**config.mk**
```make
export PLATFORM = ihp-sg13g2
export DESIGN_NAME = irq_ack_dispatch
export DESIGN_NICKNAME = d
export VERILOG_FILES = /design/src/rtl/irq_ack_dispatch.sv
export SDC_FILE = /design/constraint.sdc
export NUM_CORES = 1
export LEC_CHECK = 0
export BUFFER_PORTS_ARGS = -buffer_cell sg13g2_buf_4
export CAP_MARGIN = 20
export CORE_MARGIN = 30
export CORE_UTILIZATION = 30
export CTS_CLUSTER_SIZE = 5
export DETAILED_ROUTE_END_ITERATION = 6
export GPL_ROUTABILITY_DRIVEN = 1
export PLACE_DENSITY = 0.48
export SLEW_MARGIN = 20
export SYNTH_ARGS = -nofsm -noshare
export SYNTH_HDL_FRONTEND = slang
export SYNTH_SLANG_ARGS = --single-unit
export TNS_END_PERCENT = 50
```
**constraint.sdc**
```tcl
create_clock -name clk -period 1.94 [get_ports clk]
set_input_delay 0.194 -clock clk [delete_from_list [all_inputs] [get_ports clk]]
set_output_delay 0.194 -clock clk [all_outputs]
set_load 0.02 [all_outputs]
```
**src/rtl/irq_ack_dispatch.sv**
```systemverilog
// Acknowledge dispatcher for the 27-channel, three-bus interrupt controller:
// decodes the encoder's bus flags/channel code and holds a registered one-hot ack.
module irq_ack_dispatch #(
    parameter int unsigned HOLD_MAX = 15,
    parameter int unsigned GAP      = 1
) (
    input  logic       clk,
    input  logic       rst,
    input  logic [8:0] E,
    input  logic [8:0] A,
    input  logic [8:0] B,
    input  logic [8:0] C,
    input  logic       PA,
    input  logic       PB,
    input  logic       PC,
    input  logic [3:0] Chan,
    output logic [8:0] AckA,
    output logic [8:0] AckB,
    output logic [8:0] AckC,
    output logic [1:0] GrantBus,
    output logic [3:0] GrantChan,
    output logic       Busy,
    output logic       Timeout,
    output logic       Err
);

    typedef enum logic [1:0] {
        S_IDLE,
        S_ACK,
        S_GAP
    } state_t;

    state_t     state_q, state_d;
    logic [8:0] ack_a_q, ack_a_d;
    logic [8:0] ack_b_q, ack_b_d;
    logic [8:0] ack_c_q, ack_c_d;
    logic [1:0] gbus_q, gbus_d;
    logic [3:0] gchan_q, gchan_d;
    logic       busy_q, busy_d;
    logic       timeout_q, timeout_d;
    logic       err_q, err_d;
    logic [7:0] cnt_q, cnt_d;
    logic [7:0] gap_q, gap_d;

    logic       p_any;
    logic       code_ok;
    logic [3:0] idx;
    logic       hit_a, hit_b, hit_c;
    logic       live;
    logic [8:0] onehot;

    // Chan 1xxx selects channels 0..7, 0000 selects channel 8, anything else is invalid.
    assign p_any   = PA | PB | PC;
    assign code_ok = Chan[3] | (Chan == 4'd0);
    assign idx     = Chan[3] ? {1'b0, Chan[2:0]} : 4'd8;
    assign onehot  = 9'd1 << idx;
    assign hit_a   = PA & E[idx] & A[idx];
    assign hit_b   = PB & E[idx] & B[idx];
    assign hit_c   = PC & E[idx] & C[idx];

    always_comb begin
        live = 1'b0;
        case (gbus_q)
            2'b01:   live = E[gchan_q] & A[gchan_q];
            2'b10:   live = E[gchan_q] & B[gchan_q];
            2'b11:   live = E[gchan_q] & C[gchan_q];
            default: live = 1'b0;
        endcase
    end

    always_comb begin
        state_d   = state_q;
        ack_a_d   = ack_a_q;
        ack_b_d   = ack_b_q;
        ack_c_d   = ack_c_q;
        gbus_d    = gbus_q;
        gchan_d   = gchan_q;
        cnt_d     = cnt_q;
        gap_d     = gap_q;
        timeout_d = 1'b0;
        err_d     = 1'b0;

        case (state_q)
            S_IDLE: begin
                if (p_any) begin
                    if (!code_ok) begin
                        err_d = 1'b1;
                    end else if (hit_a || hit_b || hit_c) begin
                        // Fixed A, B, C precedence when several buses claim the same channel.
                        gchan_d = idx;
                        cnt_d   = 8'd0;
                        state_d = S_ACK;
                        if (hit_a) begin
                            gbus_d  = 2'b01;
                            ack_a_d = onehot;
                        end else if (hit_b) begin
                            gbus_d  = 2'b10;
                            ack_b_d = onehot;
                        end else begin
                            gbus_d  = 2'b11;
                            ack_c_d = onehot;
                        end
                    end else begin
                        err_d = 1'b1;
                    end
                end
            end
            S_ACK: begin
                if (!live || (cnt_q == 8'(HOLD_MAX - 1))) begin
                    // Release wins over timeout when both land on the same cycle.
                    ack_a_d   = 9'd0;
                    ack_b_d   = 9'd0;
                    ack_c_d   = 9'd0;
                    timeout_d = live;
                    if (GAP == 0) begin
                        state_d = S_IDLE;
                    end else begin
                        state_d = S_GAP;
                        gap_d   = 8'(GAP);
                    end
                end else begin
                    cnt_d = cnt_q + 8'd1;
                end
            end
            S_GAP: begin
                gap_d = gap_q - 8'd1;
                if (gap_q <= 8'd1) begin
                    gap_d   = 8'd0;
                    state_d = S_IDLE;
                end
            end
            default: state_d = S_IDLE;
        endcase

        busy_d = (state_d != S_IDLE);
    end

    always_ff @(posedge clk) begin
        if (rst) begin
            state_q   <= S_IDLE;
            ack_a_q   <= 9'd0;
            ack_b_q   <= 9'd0;
            ack_c_q   <= 9'd0;
            gbus_q    <= 2'b00;
            gchan_q   <= 4'd0;
            busy_q    <= 1'b0;
            timeout_q <= 1'b0;
            err_q     <= 1'b0;
            cnt_q     <= 8'd0;
            gap_q     <= 8'd0;
        end else begin
            state_q   <= state_d;
            ack_a_q   <= ack_a_d;
            ack_b_q   <= ack_b_d;
            ack_c_q   <= ack_c_d;
            gbus_q    <= gbus_d;
            gchan_q   <= gchan_d;
            busy_q    <= busy_d;
            timeout_q <= timeout_d;
            err_q     <= err_d;
            cnt_q     <= cnt_d;
            gap_q     <= gap_d;
        end
    end

    assign AckA      = ack_a_q;
    assign AckB      = ack_b_q;
    assign AckC      = ack_c_q;
    assign GrantBus  = gbus_q;
    assign GrantChan = gchan_q;
    assign Busy      = busy_q;
    assign Timeout   = timeout_q;
    assign Err       = err_q;

endmodule

```
**ihp-sg13g2_excerpts/config.mk**
```make
# Excerpt of ihp-sg13g2/config.mk
# The design's config.mk overrides what is set with ?=.
export DONT_USE_CELLS += \
sg13g2_lgcp_1 \
sg13g2_sighold \
sg13g2_slgcp_1 \
sg13g2_dfrbp_2
export CORE_MARGIN ?= 17.5
export PLACE_DENSITY ?= 0.65
export MIN_ROUTING_LAYER    ?= Metal2
export MAX_ROUTING_LAYER    ?= Metal5
```
**ihp-sg13g2_excerpts/tech.lef**
```lef
# Excerpt of ihp-sg13g2/lef/sg13g2_tech.lef
LAYER Metal1
  TYPE ROUTING ;
  DIRECTION HORIZONTAL ;
  PITCH 0.42 ;
  WIDTH 0.16 ;
END Metal1
LAYER Metal2
  TYPE ROUTING ;
  DIRECTION VERTICAL ;
  PITCH 0.48 ;
  WIDTH 0.20 ;
END Metal2
LAYER Metal3
  TYPE ROUTING ;
  DIRECTION HORIZONTAL ;
  PITCH 0.42 ;
  WIDTH 0.20 ;
END Metal3
LAYER Metal4
  TYPE ROUTING ;
  DIRECTION VERTICAL ;
  PITCH 0.48 ;
  WIDTH 0.20 ;
END Metal4
LAYER Metal5
  TYPE ROUTING ;
  DIRECTION HORIZONTAL ;
  PITCH 0.42 ;
  WIDTH 0.20 ;
END Metal5
# Excerpt of ihp-sg13g2/lef/sg13g2_stdcell.lef
SITE CoreSite
  CLASS CORE ;
  SIZE 0.48 BY 3.78 ;
END CoreSite
```
**ihp-sg13g2_excerpts/setRC.tcl**
```tcl
# Excerpt of ihp-sg13g2/setRC.tcl
# kohm/um and pF/um, for estimates until the routed wires are extracted.
set_layer_rc -layer Metal2 -resistance 2.53519E-03 -capacitance 1.69121E-04
set_layer_rc -layer Metal3 -resistance 1.54329E-03 -capacitance 1.82832E-04
set_layer_rc -layer Metal4 -resistance 6.31424E-04 -capacitance 1.66454E-04
set_layer_rc -layer Metal5 -resistance 6.84051E-04 -capacitance 8.57431E-05
set_wire_rc -signal -resistance 2.07259E-03 -capacitance 1.73072E-04
set_wire_rc -clock -resistance 2.48603E-03 -capacitance 1.44812E-04
```
**ihp-sg13g2_excerpts/cells.lib**
```liberty
/* Parts of the Liberty data used for synthesis and timing (excerpt, values as in the source).
   Cells: for some kinds of gate, the type with the most total area after synthesis (run 1). Some
   cells of the worst setup path after synthesis (run 1) are included. Some of that path's arcs have
   their delay table, with only the index points near the path's slews and loads. Of an arc's
   conditions, only those that set its delay on the path are kept. Other cells, attributes and
   tables are omitted. */
/* ihp-sg13g2/lib/sg13g2_stdcell_typ_1p20V_25C.lib */
library (sg13g2_stdcell_typ_1p20V_25C) {
  delay_model : table_lookup;
  capacitive_load_unit (1,pf);
  leakage_power_unit : "1pW";
  time_unit : "1ns";
  voltage_unit : "1V";
  nom_temperature : 25;
  nom_voltage : 1.2;
  operating_conditions (sg13g2_stdcell_typ_1p20V_25C) {
    process : 1;
    temperature : 25;
    voltage : 1.2;
  }
  lu_table_template (TIMING_DELAY_7x7ds1) {
    variable_1 : input_net_transition;
    variable_2 : total_output_net_capacitance;
  }
  cell (sg13g2_a221oi_1) {
    area : 14.5152;
    cell_leakage_power : 157.856;
    pin (Y) {
      direction : "output";
      function : "!((A1*A2)+(B1*B2)+C1)";
      timing () {
        related_pin : "B2";
        timing_sense : negative_unate;
        timing_type : combinational;
        when : "(A1 * !A2 * B1 * !C1)";
        cell_rise (TIMING_DELAY_7x7ds1) {
          index_1 ("0.0186, 0.0966");
          index_2 ("0.001, 0.0234");
          values ( \
            "0.107336, 0.3069", \
            "0.136267, 0.33759" \
          );
        }
      }
    }
    pin (A1) {
      direction : "input";
      capacitance : 0.00296655;
      rise_capacitance : 0.00294125;
      fall_capacitance : 0.00299185;
    }
    pin (A2) {
      direction : "input";
      capacitance : 0.00300247;
      rise_capacitance : 0.00305076;
      fall_capacitance : 0.00295419;
    }
    pin (B1) {
      direction : "input";
      capacitance : 0.00292453;
      rise_capacitance : 0.00291621;
      fall_capacitance : 0.00293285;
    }
    pin (B2) {
      direction : "input";
      capacitance : 0.00302059;
      rise_capacitance : 0.00308525;
      fall_capacitance : 0.00295594;
    }
    pin (C1) {
      direction : "input";
      capacitance : 0.0028559;
      rise_capacitance : 0.00293337;
      fall_capacitance : 0.00277843;
    }
  }
  cell (sg13g2_and4_1) {
    area : 14.5152;
    pin (X) {
      direction : "output";
      function : "(A*B*C*D)";
      timing () {
        related_pin : "D";
        timing_sense : positive_unate;
        timing_type : combinational;
        cell_rise (TIMING_DELAY_7x7ds1) {
          index_1 ("0.0966, 0.174, 0.3294");
          index_2 ("0.001, 0.0234, 0.039");
          values ( \
            "0.167619, 0.250848, 0.296248", \
            "0.188147, 0.272422, 0.317811", \
            "0.219707, 0.306693, 0.352879" \
          );
        }
      }
    }
    pin (A) {
      direction : "input";
      capacitance : 0.00236977;
      rise_capacitance : 0.0023564;
      fall_capacitance : 0.00238314;
    }
    pin (B) {
      direction : "input";
      capacitance : 0.00249579;
      rise_capacitance : 0.00253026;
      fall_capacitance : 0.00246131;
    }
    pin (C) {
      direction : "input";
      capacitance : 0.00249119;
      rise_capacitance : 0.00253497;
      fall_capacitance : 0.00244741;
    }
    pin (D) {
      direction : "input";
      capacitance : 0.00249915;
      rise_capacitance : 0.00255237;
      fall_capacitance : 0.00244592;
    }
  }
  cell (sg13g2_buf_4) {
    area : 14.5152;
    pin (X) {
      direction : "output";
      function : "A";
      timing () {
        related_pin : "A";
        timing_sense : positive_unate;
        timing_type : combinational;
        cell_rise (TIMING_DELAY_7x7ds1) {
          index_1 ("0.0186, 0.0966");
          index_2 ("0.001, 0.0936");
          values ( \
            "0.0708627, 0.146472", \
            "0.112562, 0.189354" \
          );
        }
      }
    }
    pin (A) {
      direction : "input";
      capacitance : 0.00370215;
      rise_capacitance : 0.0038592;
      fall_capacitance : 0.00354511;
    }
  }
  cell (sg13g2_dfrbpq_1) {
    area : 48.9888;
    cell_leakage_power : 510.516;
    pin (Q) {
      direction : "output";
      function : "IQ";
      timing () {
        related_pin : "CLK";
        timing_sense : non_unate;
        timing_type : rising_edge;
        cell_fall (TIMING_DELAY_7x7ds1) {
          index_1 ("0.0186, 0.0966");
          index_2 ("0.001, 0.0234, 0.039, 0.0648");
          values ( \
            "0.154285, 0.209118, 0.243731, 0.300859", \
            "0.191894, 0.246853, 0.281603, 0.338701" \
          );
        }
      }
    }
    pin (CLK) {
      direction : "input";
      capacitance : 0.00276968;
      rise_capacitance : 0.00296935;
      fall_capacitance : 0.00253673;
    }
    pin (D) {
      direction : "input";
      capacitance : 0.00141962;
      rise_capacitance : 0.00140953;
      fall_capacitance : 0.00142972;
    }
    pin (RESET_B) {
      direction : "input";
      capacitance : 0.00508666;
      rise_capacitance : 0.00509659;
      fall_capacitance : 0.00507838;
    }
    ff (IQ,IQN) {
      clear : "RESET_B'";
      clocked_on : "CLK";
      next_state : "D";
    }
  }
  cell (sg13g2_mux4_1) {
    area : 38.1024;
    cell_leakage_power : 464.975;
    pin (X) {
      direction : "output";
      function : "(A0*(!S0*!S1))+(A1*(S0*!S1))+(A2*(!S0*S1))+(A3*(S0*S1))";
      timing () {
        related_pin : "S0";
        timing_sense : negative_unate;
        timing_type : combinational;
        when : "(A2 * !A3 * S1)";
        cell_rise (TIMING_DELAY_7x7ds1) {
          index_1 ("0.0186, 0.0966");
          index_2 ("0.001, 0.0234, 0.039");
          values ( \
            "0.175779, 0.256402, 0.301511", \
            "0.21308, 0.294029, 0.338883" \
          );
        }
      }
    }
    pin (A0) {
      direction : "input";
      capacitance : 0.0027824;
      rise_capacitance : 0.00282588;
      fall_capacitance : 0.00273892;
    }
    pin (A1) {
      direction : "input";
      capacitance : 0.00275974;
      rise_capacitance : 0.00280055;
      fall_capacitance : 0.00271894;
    }
    pin (A2) {
      direction : "input";
      capacitance : 0.00278105;
      rise_capacitance : 0.0028228;
      fall_capacitance : 0.0027393;
    }
    pin (A3) {
      direction : "input";
      capacitance : 0.00284281;
      rise_capacitance : 0.00288339;
      fall_capacitance : 0.00280222;
    }
    pin (S0) {
      direction : "input";
      capacitance : 0.00824878;
      rise_capacitance : 0.00983066;
      fall_capacitance : 0.0066669;
    }
    pin (S1) {
      direction : "input";
      capacitance : 0.00501805;
      rise_capacitance : 0.0050733;
      fall_capacitance : 0.0049628;
    }
  }
  cell (sg13g2_nand2_1) {
    area : 7.2576;
    cell_leakage_power : 81.2456;
    pin (Y) {
      direction : "output";
      function : "!(A*B)";
    }
    pin (A) {
      direction : "input";
      capacitance : 0.00288593;
      rise_capacitance : 0.00292764;
      fall_capacitance : 0.00284422;
    }
    pin (B) {
      direction : "input";
      capacitance : 0.00297812;
      rise_capacitance : 0.00309603;
      fall_capacitance : 0.0028602;
    }
  }
  cell (sg13g2_nand3_1) {
    area : 9.072;
    pin (Y) {
      direction : "output";
      function : "!(A*B*C)";
      timing () {
        related_pin : "C";
        timing_sense : negative_unate;
        timing_type : combinational;
        cell_fall (TIMING_DELAY_7x7ds1) {
          index_1 ("0.0186, 0.0966, 0.174");
          index_2 ("0.001, 0.0234, 0.039");
          values ( \
            "0.0571511, 0.192513, 0.285443", \
            "0.0828929, 0.223763, 0.317191", \
            "0.099889, 0.250183, 0.344842" \
          );
        }
      }
    }
    pin (A) {
      direction : "input";
      capacitance : 0.00287977;
      rise_capacitance : 0.00291574;
      fall_capacitance : 0.0028438;
    }
    pin (B) {
      direction : "input";
      capacitance : 0.00300949;
      rise_capacitance : 0.00311491;
      fall_capacitance : 0.00290407;
    }
    pin (C) {
      direction : "input";
      capacitance : 0.00297917;
      rise_capacitance : 0.00310025;
      fall_capacitance : 0.00285809;
    }
  }
  cell (sg13g2_o21ai_1) {
    area : 9.072;
    cell_leakage_power : 126.64;
    pin (Y) {
      direction : "output";
      function : "!((A1+A2)*B1)";
      timing () {
        related_pin : "A2";
        timing_sense : negative_unate;
        timing_type : combinational;
        cell_fall (TIMING_DELAY_7x7ds1) {
          index_1 ("0.0186, 0.0966");
          index_2 ("0.001, 0.0234");
          values ( \
            "0.0393224, 0.133673", \
            "0.0625656, 0.168741" \
          );
        }
      }
    }
    pin (A1) {
      direction : "input";
      capacitance : 0.00337155;
      rise_capacitance : 0.00346418;
      fall_capacitance : 0.00327892;
    }
    pin (A2) {
      direction : "input";
      capacitance : 0.0033406;
      rise_capacitance : 0.00352754;
      fall_capacitance : 0.00315366;
    }
    pin (B1) {
      direction : "input";
      capacitance : 0.00320963;
      rise_capacitance : 0.00329962;
      fall_capacitance : 0.00311964;
    }
  }
}
```
; The excerpt's cells in the synthesized netlist (run 1)
[synth_cells_by_type]
columns = cell_type, count, area_um2
row1 = dfrbpq_1, 54, 2645.4
row2 = o21ai_1, 43, 390.1
row3 = nand2_1, 45, 326.6
row4 = mux4_1, 8, 304.8
row5 = a221oi_1, 19, 275.8
row6 = nand3_1, 22, 199.6
row7 = buf_4, 11, 159.7
row8 = and4_1, 5, 72.6
row9 = types not in the excerpt (25), 256, 2521.4
row10 = all cells, 463, 6896.0

; Cell delays on the worst setup path before layout (run 1)
; Ideal clock, no wire load.
[synth_launch]
kind = reg2reg
launch_clock_arrival_ns = 0.0000
[synth_arcs]
columns = cell_type, pins, edges, input_slew_ns, fanout, load_cap_pF, arc_delay_ns, t_out_ns
row1 = dfrbpq_1, CLK to Q, rise to fall, 0.0000, 5, 0.0384, 0.2335, 0.2335
row2 = buf_8, A to X, fall to fall, 0.1234, 10, 0.0455, 0.1249, 0.3584
row3 = mux4_1, S0 to X, fall to rise, 0.0359, 1, 0.0031, 0.1916, 0.5500
row4 = nand3_1, C to Y, rise to fall, 0.0357, 1, 0.0030, 0.0750, 0.6249
row5 = a221oi_1, A1 to Y, fall to rise, 0.0533, 4, 0.0113, 0.2121, 0.8371
row6 = and4_1, D to X, rise to rise, 0.2116, 1, 0.0039, 0.2066, 1.0437
row7 = buf_4, A to X, rise to rise, 0.0439, 7, 0.0246, 0.1038, 1.1475
row8 = o21ai_1, A2 to Y, rise to fall, 0.0424, 1, 0.0036, 0.0576, 1.2050
row9 = buf_4, A to X, fall to fall, 0.0474, 6, 0.0179, 0.0880, 1.2930
row10 = a221oi_1, B2 to Y, fall to rise, 0.0296, 1, 0.0014, 0.1151, 1.4081
[synth_path_end]
t_arrival_ns = 1.4081
t_required_ns = 1.8019
setup_slack_ns = 0.3938

==> summary.md, run 1 <==
| Metric | Value |
|---|---|
| Setup WS post-layout | 0.160 ns |
| Startpoint types | flop |
| Boundary pin count | 81 |
| Syn_area_per_cell | 14.9 um^2 |
| Initial core utilization | 0.302 |
| Post-route cell area | 8620 um^2 |
| Vert. Die Dim | 212 um |
| Worst-path fanout max | 5 |
| Drt drc | 0 |
| Final core utilization | 0.377 |
| Unique masters post-synth | 33 |
| Final Setup Violations | 0 |
| H-tree Lvls | 3 |
| Synth-to-Final Area Change | 25.0% |
| DRT Metal2 WL | 9880 um |
| Seq/Total Area, Yosys | 0.384 |
| Hold_ws | 0.274 ns |
| Die width | 212 um |
| VDD IR max | 4.73 mV |
| Number of I/O port buffers | 80 |
| Status | complete, no violations |
| GRT overflow | 0 |
| Max stage delay cell, worst path | o21ai_1 |
| Setup TNS | 0 ns |
| Root Buffer | buf_8 |
| LEAKAGE | 927 nW |
| Max-fanout violation count | 0 |
| Total CTS buffers | 9 |
| Diode count | 0 |
| Gr usage total | 0.0541 |
| HPWL after DPL | 15,100 um |
| Fmax | 562 MHz |
| Largest stage delay, worst path | 0.27 ns |
| Final worst path period share | 0.918 |
| Via-per-instance ratio | 6.09 |
| Power Density | 302 nW/um^2 |
| Core footprint | 22,900 um^2 |
| Fin nets | 665 |
| Drt total wl | 18,000 um |
| Synth Instances | 463 |
| Synth Cell Area | 6900 um^2 |
| Initial drt markers | 208 |
| Total power | 2.61 mW |
| Crit path kind | flop to flop |
| Max-cap viol count | 0 |
| Final Max Tran Viols | 0 |
| Vias | 3,773 |
| Clk_skew | 0.00335 ns |
| Number of synthesized register bits | 54 |
| Initial antenna violation count | 0 |
| Num rows | 40 |
| Metal3 wire length | 7900 um |
| Drt wl/cell | 29.0 um |
| Placed cell areas | 8390 um^2 |
| Layout fillers | 1,508 |
| Crit path required time | 2.00 ns |
| Crit-path cells | buf_1 -> mux2_1 -> mux2_1 -> nand3b_1 -> nand4_1 -> and4_2 -> o21ai_1 -> buf_1 -> a21oi_1 |
| Max Root-Sink Buffers | 2 |
| Relative slew slack | 0.861 |
| Tap Count | 0 |
| Vias in the first global route | 3,922 |
| Setup Buffers After CTS | 0 |
| First-pass GRT wire length | 27,300 um |
| TritonRoute pass-1 iters | 4 |
| CTS Hold Bufs | 0 |
| DR WL Metal4 | 229 um |
| Largest net degree at the start of global routing | 9 |
| Final Hold Fails | 0 |
| Worst path bufs/invs | 2 |
| Clk sinks | 54 |
| Min Tclk post-route | 1.78 ns |
| Slew @ Worst Pin | 0.349 ns |
| Final ANT Viol Nets | 0 |
| Placed insts | 609 |
| Synth Warn # | 1 |
| Die ar. | 44,800 um^2 |
| Non-Filler Instances | 620 |
| Fraction of final layout cells sized beyond drive strength 1 | 0.169 |
| Crit path max-delay family | simple AND/OR/NAND/NOR gates |
| Routability congestion estimate | 0.496 |
| Crit. End Element | flop |
| Clock-pin slew on the worst setup and hold paths | 0.03 ns |
| CTS tree | built |
| Post-place setup slack | 0.115 ns |
| Later-pin clock latency in the skew report | 0.18 ns |
| RSZ-0062 raised after global routing | false |
| Worst hold path type | flop to flop |
| CP arrival | 1.84 ns |
[logic make-up after synthesis]
group                  share of synthesized area
AOI/OAI and AO/OA                          0.168
buffers and inverters                     0.0879
DFF                                        0.384
muxes                                     0.0731
other                                    0.00105
and+or+nand+nor                            0.287
[flip-flops by register name (all words and copies together) (netlist names)]
register	flops
AckA	9
AckB	9
AckC	9
cnt_q	8
gap_q	8
GrantChan	4
GrantBus	2
state_q	2
Busy	1
Err	1
Timeout	1
[worst register-to-register path: stages, from the launching register on]
cell and delay (ns):
dfrbpq_1 0.22, buf_1 0.17, mux2_1 0.19, mux2_1 0.12
nand3b_1 0.07, nand4_1 0.22, and4_2 0.19, o21ai_1 0.27
buf_1 0.15, a21oi_1 0.06
[worst paths after layout]
check	cells after the start	from	slack, ns	end
setup reg to reg	9	GrantChan[0]	0.16	gap_q[3]
hold reg to reg	2	gap_q[7]	0.27	gap_q[7]
setup / recovery	9	GrantChan[0]	0.16	gap_q[3]
hold / removal	2	gap_q[7]	0.27	gap_q[7]
[layout by cell type (no fill, tap or decap), types with 8 or more instances in the layout]
cell type  count
a21oi_1       29
a221oi_1      19
a22oi_1       15
and2_1        21
buf_1         43
buf_2          9
buf_4         81
buf_8         10
dfrbpq_1      54
inv_1         25
mux2_1        11
mux4_1         8
nand2_1       45
nand2b_1      14
nand3_1       22
nand3b_1      11
nand4_1       11
nor2_1        22
nor2b_1       12
nor3_1        16
o21ai_1       43
or2_1         15
tiehi         54
[metal layers]
metal	track usage	vias up	share of wire
Metal1	-	1968	-
Metal3	0.0868	48	0.44
Metal5	0	-	0
Metal4	0.000782	0	0.013
Metal2	0.134	1757	0.55
[cells in the mapped netlist (all sizes together)]
cell type,n,area (um^2)
a22oi,15,163
nor2,23,171
nor3,16,145
tiehi,1,7.26
a221oi,19,276
mux2,11,200
mux4,8,305
nor2b,14,134
inv,23,125
nor4,7,87.1
or2,15,136
o21ai,43,390
and4,5,72.6
or4,1,14.5
a21o,5,63.5
nand2,45,327
nand2b,14,127
a21oi,29,263
nand4,11,120
or3,6,76.2
buf,41,481
nand3,22,200
and3,3,38.1
dfrbpq,54,2650
nand3b,11,140
and2,21,191
[cell type report]
cell class / count / area, um^2 / share of cell area
Timing Repair Buffer: 134 / 1590 / 0.185
Tie cell: 54 / 392 / 0.0455
Multi-Input combinational cell: 344 / 3640 / 0.422
Clock buffer: 9 / 212 / 0.0246
Clock inverter: 2 / 10.9 / 0.00126
Inverter: 23 / 125 / 0.0145
Sequential cell: 54 / 2650 / 0.307
[power by group]
part	switching [mW]	internal (mW)
clock network	0.280	0.345
logic	0.225	0.176
registers	0.0202	1.56
total	0.526	2.08
[repair_timing]
item / 4_1_cts / 5_1_grt
hold endpoints to repair: 0 / 0
gates resized for setup: 0 / 2
setup endpoints to repair: 0 / 11
No activity file was read; power rests on OpenSTA's default activity.
==> run 2, diff against run 1 <==
--- a/config.mk
+++ b/config.mk
@@ -6,13 +6,12 @@
 export NUM_CORES = 1
 export LEC_CHECK = 0
 export BUFFER_PORTS_ARGS = -buffer_cell sg13g2_buf_4
-export CAP_MARGIN = 20
 export CORE_MARGIN = 30
-export CORE_UTILIZATION = 30
+export CORE_UTILIZATION = 35
 export CTS_CLUSTER_SIZE = 5
 export DETAILED_ROUTE_END_ITERATION = 6
 export GPL_ROUTABILITY_DRIVEN = 1
-export PLACE_DENSITY = 0.48
+export PLACE_DENSITY = 0.58
 export SLEW_MARGIN = 20
 export SYNTH_ARGS = -nofsm -noshare
 export SYNTH_HDL_FRONTEND = slang
==> summary.md, run 2 (same netlist as run 1, synthesis figures left out) <==
| Metric | Value |
|---|---|
| Initial antenna violation count | 0 (unchanged) |
| Seq pwr share | 0.610 (+0.004) |
| Metal3 usage | 0.0898 (+0.00300) |
| Min Tclk post-route | 1.77 ns (-0.00912 ns) |
| Num rows | 37 (-7.5%) |
| Worst r2r path cells | 10 (+1) |
| GR Layer Usage Metal4 | 0 (-0.000782) |
| Root Buffer | buf_8 |
| Footprint of the multi-input gates | 3640 um^2 (about the same) |
| Sw power | 0.511 mW (-2.9%) |
| CP arrival | 1.83 ns (about the same) |
| Fin nets | 666 (+0.15%) |
| Die width | 200 um (-5.3%) |
| Largest stage delay, worst path | 0.29 ns (+0.02 ns) |
| Vert. Die Dim | 200 um (-5.3%) |
| P_int | 2.08 mW (-0.12%) |
| Hold_sp | rst |
| RSZ-0062 raised after global routing | false |
| Clock Power Share | 0.238 (-0.002) |
| Non-Filler Instances | 621 (+0.16%) |
| Drt total wl | 16,900 um (-5.9%) |
| Most common cell after layout, fill and taps aside | buf_4 |
| Max Root-Sink Buffers | 2 (unchanged) |
| Reg2reg setup slack | 0.17 ns (about the same) |
| Crit path max-delay family | buffers and inverters |
| Number of I/O port buffers | 80 (unchanged) |
| Initial core utilization | 0.353 (+0.0514) |
| Largest net degree at the start of global routing | 9 (unchanged) |
| Final ANT Viol Nets | 0 (unchanged) |
| Max-cap viol count | 0 (unchanged) |
| Drt wl/cell | 27.3 um (-6.1%) |
| Drt drc | 0 (unchanged) |
| Sw frac | 0.197 (-0.00441) |
| Commonest non-fill, non-tap cells in the layout | buf_4, tiehi, dfrbpq_1 |
| Die ar. | 40,100 um^2 (-10%) |
| Startpoint types | flop |
| Max stage delay cell, worst path | dfrbpq_1 |
| Hold Path Depth | 2 (unchanged) |
| Total CTS buffers | 9 (unchanged) |
| Via-per-instance ratio | 6.08 (about the same) |
| Worst hold path type | input port to flop |
| Tap Count | 0 (unchanged) |
| Crit path kind | flop to flop |
| Boundary pin count | 81 (unchanged) |
| Status | complete, no violations |
| Hold_ws | 0.192 ns (-0.0827 ns) |
| Placed insts | 609 (unchanged) |
| Clk_skew | 0.00294 ns (-0.000410 ns) |
| Fmax | 565 MHz (+0.51%) |
| Setup TNS | 0 ns (unchanged) |
| Layer carrying the most global-route usage | Metal2 |
| Fraction of final layout cells sized beyond drive strength 1 | 0.164 (-0.00510) |
| Initial drt markers | 182 (-13%) |
| End of the worst register-to-register path | AckC[8] |
| Later-pin clock latency in the skew report | 0.18 ns (about the same) |
| First-pass GRT wire length | 26,200 um (-4.2%) |
| Final Hold Fails | 0 (unchanged) |
| Metal2 usage | 0.148 (+0.0137) |
| Worst path bufs/invs | 4 (+2) |
| Final worst path period share | 0.913 (-0.00470) |
| Worst-path fanout max | 8 (+3) |
| Worst hold path endpoint | Timeout |
| Crit. End Element | flop |
| Crit path required time | 2.00 ns (about the same) |
| TritonRoute pass-1 iters | 4 (unchanged) |
| LEAKAGE | 726 nW (-22%) |
| Final core utilization | 0.441 (+0.0643) |
| GRT overflow | 0 (unchanged) |
| Crit-path cells | buf_8 -> mux4_1 -> nand3_1 -> a221oi_1 -> buf_1 -> nand4_1 -> buf_1 -> buf_1 -> a221oi_1 -> or3_1 |
| Most used cell, CP | buf_1 |
| Slew @ Worst Pin | 0.371 ns (+0.0227 ns) |
| Vias in the first global route | 3,882 (-1.0%) |
| Vias | 3,777 (+0.11%) |
| Diode count | 0 (unchanged) |
| Layout fillers | 1,211 (-20%) |
| Routability congestion estimate | 0.497 (+0.16%) |
| RR Startpoint | GrantChan[1] |
| Final Max Tran Viols | 0 (unchanged) |
| Final Setup Violations | 0 (unchanged) |
| CTS tree | built |
| Post-place setup slack | 0.106 ns (-0.00841 ns) |
| Clk sinks | 54 (unchanged) |
| Clock-pin slew on the worst setup and hold paths | 0.03 ns (about the same) |
| Relative slew slack | 0.852 (-0.00904) |
| Power Density | 300 nW/um^2 (-0.70%) |
| Register area | 2650 um^2 (about the same) |
| Comb pwr share | 0.152 (-0.002) |
| VDD IR max | 4.58 mV (-3.1%) |
| HPWL after DPL | 14,200 um (-6.0%) |
| Max-fanout violation count | 0 (unchanged) |
| Setup WS post-layout | 0.169 ns (+0.00912 ns) |
| Synth-to-Final Area Change | 25.0% (about the same) |
| H-tree Lvls | 3 (unchanged) |
| Gr usage total | 0.0578 (+0.00371) |
| Core footprint | 19,500 um^2 (-15%) |
[run 2: cell count changes in the layout (fill, tap and decap cells not counted), sizes merged]
| cell | previous run | this run |
|---|---|---|
| buf | 143 | 144 |
[run 2: worst register-to-register path, stage by stage (launching register included)]
cell and delay (ns):
dfrbpq_1 0.29, buf_8 0.14, mux4_1 0.11, nand3_1 0.11, a221oi_1 0.15, buf_1 0.13, nand4_1 0.19, buf_1 0.12
buf_1 0.16, a221oi_1 0.15, or3_1 0.11
[run 2: stage by stage]
| stage | area [um^2] | power [mW] |
|---|---|---|
| 2_1_floorplan | 7280 | 1.85 |
| 3_3_place_gp | 8390 | 1.98 |
| 3_5_place_dp | 8390 | 1.98 |
| 4_1_cts | 8610 | 2.60 |
| 5_1_grt | 8620 | 2.69 |
| 6_report | 8620 | 2.59 |
[run 2: power groups by stage]
stage                     Clock (mW)  Combinational [mW]  Sequential (mW)
after floorplan                    0               0.247             1.60
after CTS                      0.634               0.390             1.58
after global placement             0               0.387             1.59
after detailed placement           0               0.388             1.60
after global routing           0.675               0.429             1.58
final                          0.615               0.393             1.58
[run 2: cell type report]
class / instances / area share
clock buffer: 9 / 0.0246
clock inverter: 2 / 0.00126
inverter: 23 / 0.0145
multi-input combinational: 344 / 0.422
sequential: 54 / 0.307
tie: 54 / 0.0455
timing repair buffer: 135 / 0.185
[run 2: how the worst max path moves through the flow]
| stage | from | endpoint | cells past startpoint |
|---|---|---|---|
| 6_report | GrantChan[1] | AckC[8] | 10 |
| 5_1_grt | GrantChan[1] | AckC[4] | 10 |
| 4_1_cts | GrantChan[0] | AckC[8] | 10 |
| 3_5_place_dp | Chan[0] | AckC[8] | 10 |
| 3_3_place_gp | Chan[0] | AckC[8] | 10 |
| 2_1_floorplan | GrantChan[0] | gap_q[1] | 9 |
[run 2: routing by layer]
metal   part of all wire  wire length [um]  up-vias
Metal1                 -                 -     1967
Metal2              0.55              9320     1736
Metal3              0.43              7270       74
Metal4             0.020               333        0
Metal5                 0                 0        -
[run 2: what timing repair did]
| item | CTS | global route |
|---|---|---|
| setup buffers | 0 | 1 |
| endpoints found under the setup margin | 0 | 2 |
| hold buffers | 0 | 0 |
| resized for setup | 0 | 1 |
==> run 3, diff against run 2 <==
--- a/config.mk
+++ b/config.mk
@@ -6,12 +6,13 @@
 export NUM_CORES = 1
 export LEC_CHECK = 0
 export BUFFER_PORTS_ARGS = -buffer_cell sg13g2_buf_4
+export CAP_MARGIN = 25
 export CORE_MARGIN = 30
 export CORE_UTILIZATION = 35
 export CTS_CLUSTER_SIZE = 5
 export DETAILED_ROUTE_END_ITERATION = 6
 export GPL_ROUTABILITY_DRIVEN = 1
-export PLACE_DENSITY = 0.58
+export PLACE_DENSITY = 0.64
 export SLEW_MARGIN = 20
 export SYNTH_ARGS = -nofsm -noshare
 export SYNTH_HDL_FRONTEND = slang
==> summary.md, run 3 (same netlist as run 1, synthesis figures left out) <==
| Metric | Value |
|---|---|
| Startpoint types | flop |
| Crit. End Element | flop |
| Fmax | 548 MHz (-3.0%) |
| Final Max Tran Viols | 0 (unchanged) |
| Final ANT Viol Nets | 0 (unchanged) |
| Via-per-instance ratio | 6.09 (about the same) |
| Drt total wl | 17,000 um (+0.61%) |
| DRT Metal2 WL | 9520 um (+2.1%) |
| Most used cell, CP | a221oi_1 |
| Core footprint | 19,500 um^2 (unchanged) |
| Hold_sp | rst |
| Max-fanout violation count | 0 (unchanged) |
| Die ar. | 40,100 um^2 (unchanged) |
| Diode count | 0 (unchanged) |
| Drt drc | 0 (unchanged) |
| VDD IR max | 5.45 mV (+19%) |
| Worst hold path type | input port to flop |
| DR WL Metal4 | 390 um (+17%) |
| Max-cap viol count | 0 (unchanged) |
| Total CTS buffers | 9 (unchanged) |
| Tap Count | 0 (unchanged) |
| Power Density | 301 nW/um^2 (+0.30%) |
| Max stage delay cell, worst path | and4_1 |
| Most common cell after layout, fill and taps aside | buf_4 |
| GRT overflow | 0 (unchanged) |
| Worst r2r path cells | 7 (-3) |
| Clk_skew | 0.00190 ns (-0.00105 ns) |
| Register area | 2650 um^2 (unchanged) |
| First-pass GRT wire length | 26,000 um (-0.66%) |
| Gr usage total | 0.0574 (-0.000441) |
| Worst hold path endpoint | gap_q[1] |
| Footprint of the multi-input gates | 3640 um^2 (unchanged) |
| Max Root-Sink Buffers | 2 (unchanged) |
| Crit path required time | 1.97 ns (-0.03 ns) |
| Largest net degree at the start of global routing | 9 (unchanged) |
| Root Buffer | buf_8 |
| Crit-path cells | buf_2 -> mux4_1 -> nand3_1 -> a221oi_1 -> and4_1 -> o21ai_1 -> a221oi_1 |
| RR Startpoint | GrantChan[1] |
| Initial core utilization | 0.353 (unchanged) |
| Clk sinks | 54 (unchanged) |
| RSZ-0062 raised after global routing | false |
| Final Setup Violations | 0 (unchanged) |
| Clock-pin slew on the worst setup and hold paths | 0.03 ns (about the same) |
| Hold Path Depth | 2 (unchanged) |
| Vias in the first global route | 3,837 (-1.2%) |
| Setup TNS | 0 ns (unchanged) |
| Fraction of final layout cells sized beyond drive strength 1 | 0.164 (about the same) |
| Fin nets | 660 (-0.90%) |
| Crit path kind | flop to flop |
| Relative slew slack | 0.840 (-0.0116) |
| Number of I/O port buffers | 80 (unchanged) |
| Routability congestion estimate | 0.493 (-0.74%) |
| Later-pin clock latency in the skew report | 0.17 ns (about the same) |
| LEAKAGE | 724 nW (-0.16%) |
| Vert. Die Dim | 200 um (unchanged) |
| HPWL after DPL | 14,300 um (+0.67%) |
| Initial antenna violation count | 0 (unchanged) |
| Slew @ Worst Pin | 0.400 ns (+0.0291 ns) |
| Commonest non-fill, non-tap cells in the layout | buf_4, tiehi, dfrbpq_1 |
| CTS tree | built |
| Num rows | 37 (unchanged) |
| Final worst path period share | 0.941 (+0.0279) |
| Hold_ws | 0.187 ns (-0.00422 ns) |
| Synth-to-Final Area Change | 24.5% |
| End of the worst register-to-register path | gap_q[5] |
| Metal3 wire length | 7120 um (-2.1%) |
| CP arrival | 1.85 ns (+0.02 ns) |
| Largest stage delay, worst path | 0.31 ns (+0.02 ns) |
| Layout fillers | 1,230 (+1.6%) |
| Die width | 200 um (unchanged) |
| Status | complete, no violations |
| Min Tclk post-route | 1.83 ns (+0.0542 ns) |
| Reg2reg setup slack | 0.11 ns (-0.05 ns) |
| Boundary pin count | 81 (unchanged) |
| H-tree Lvls | 3 (unchanged) |
| Drt wl/cell | 27.7 um (+1.6%) |
| Initial drt markers | 219 (+20%) |
| Final Hold Fails | 0 (unchanged) |
| TritonRoute pass-1 iters | 4 (unchanged) |
| Worst-path fanout max | 8 (unchanged) |
| Vias | 3,744 (-0.87%) |
run 3: worst max-delay path by stage:
stage	from	end	slack (ns)	cells past startpoint
after floorplan	GrantChan[0]	gap_q[1]	0.39	9
after global placement	GrantBus[0]	AckC[4]	0.16	10
after detailed placement	Chan[0]	AckC[0]	0.07	10
after CTS	GrantBus[0]	AckC[2]	0.07	11
after global routing	GrantChan[1]	AckC[3]	0.03	9
final	GrantChan[1]	gap_q[5]	0.11	7
run 3: final cells by class:
type / instances / share of cell area
Clock buffer: 9 / 0.0247
Clock inverter: 2 / 0.00127
Inverter: 23 / 0.0146
Multi-Input combinational cell: 344 / 0.424
Sequential cell: 54 / 0.308
Tie cell: 54 / 0.0457
Timing Repair Buffer: 129 / 0.182
run 3: routing by layer:
layer   GRT usage  share of wire  vias up
Metal1          -              -     1954
Metal4          0          0.023        0
Metal2      0.147           0.56     1725
Metal5          0              0        -
Metal3     0.0889           0.42       65
run 3: timing repair:
| action | 4_1_cts | 5_1_grt |
|---|---|---|
| gates resized for setup | 0 | 3 |
| endpoints found under the setup margin | 0 | 7 |
| setup buffers | 0 | 1 |
| hold buffers | 0 | 0 |
run 3: critical path, delay by kind of cell (launching register included):
family                 cells  cell delay (ns)
AO/OA/AOI/OAI              3             0.69
AND/OR/NAND/NOR            2             0.42
flip-flops                 1             0.28
buffers and inverters      1             0.16
multiplexers               1             0.13
run 3: report_power, final:
part           switching (mW)  total [mW]  internal [mW]
logic                   0.217       0.390          0.172
registers              0.0237        1.58           1.56
clock network           0.268       0.613          0.345
run 3: through the flow:
step	setup slack [ns]	instances	utilization	total power, mW	cell area, um^2
final	0.115	615	0.439	2.59	8580
after global placement	0.163	603	0.427	1.98	8350
after detailed placement	0.0708	603	0.427	1.98	8350
after global routing	0.0264	615	0.439	2.68	8580
after CTS	0.0677	614	0.439	2.60	8570
after floorplan	0.394	516	-	1.85	7280
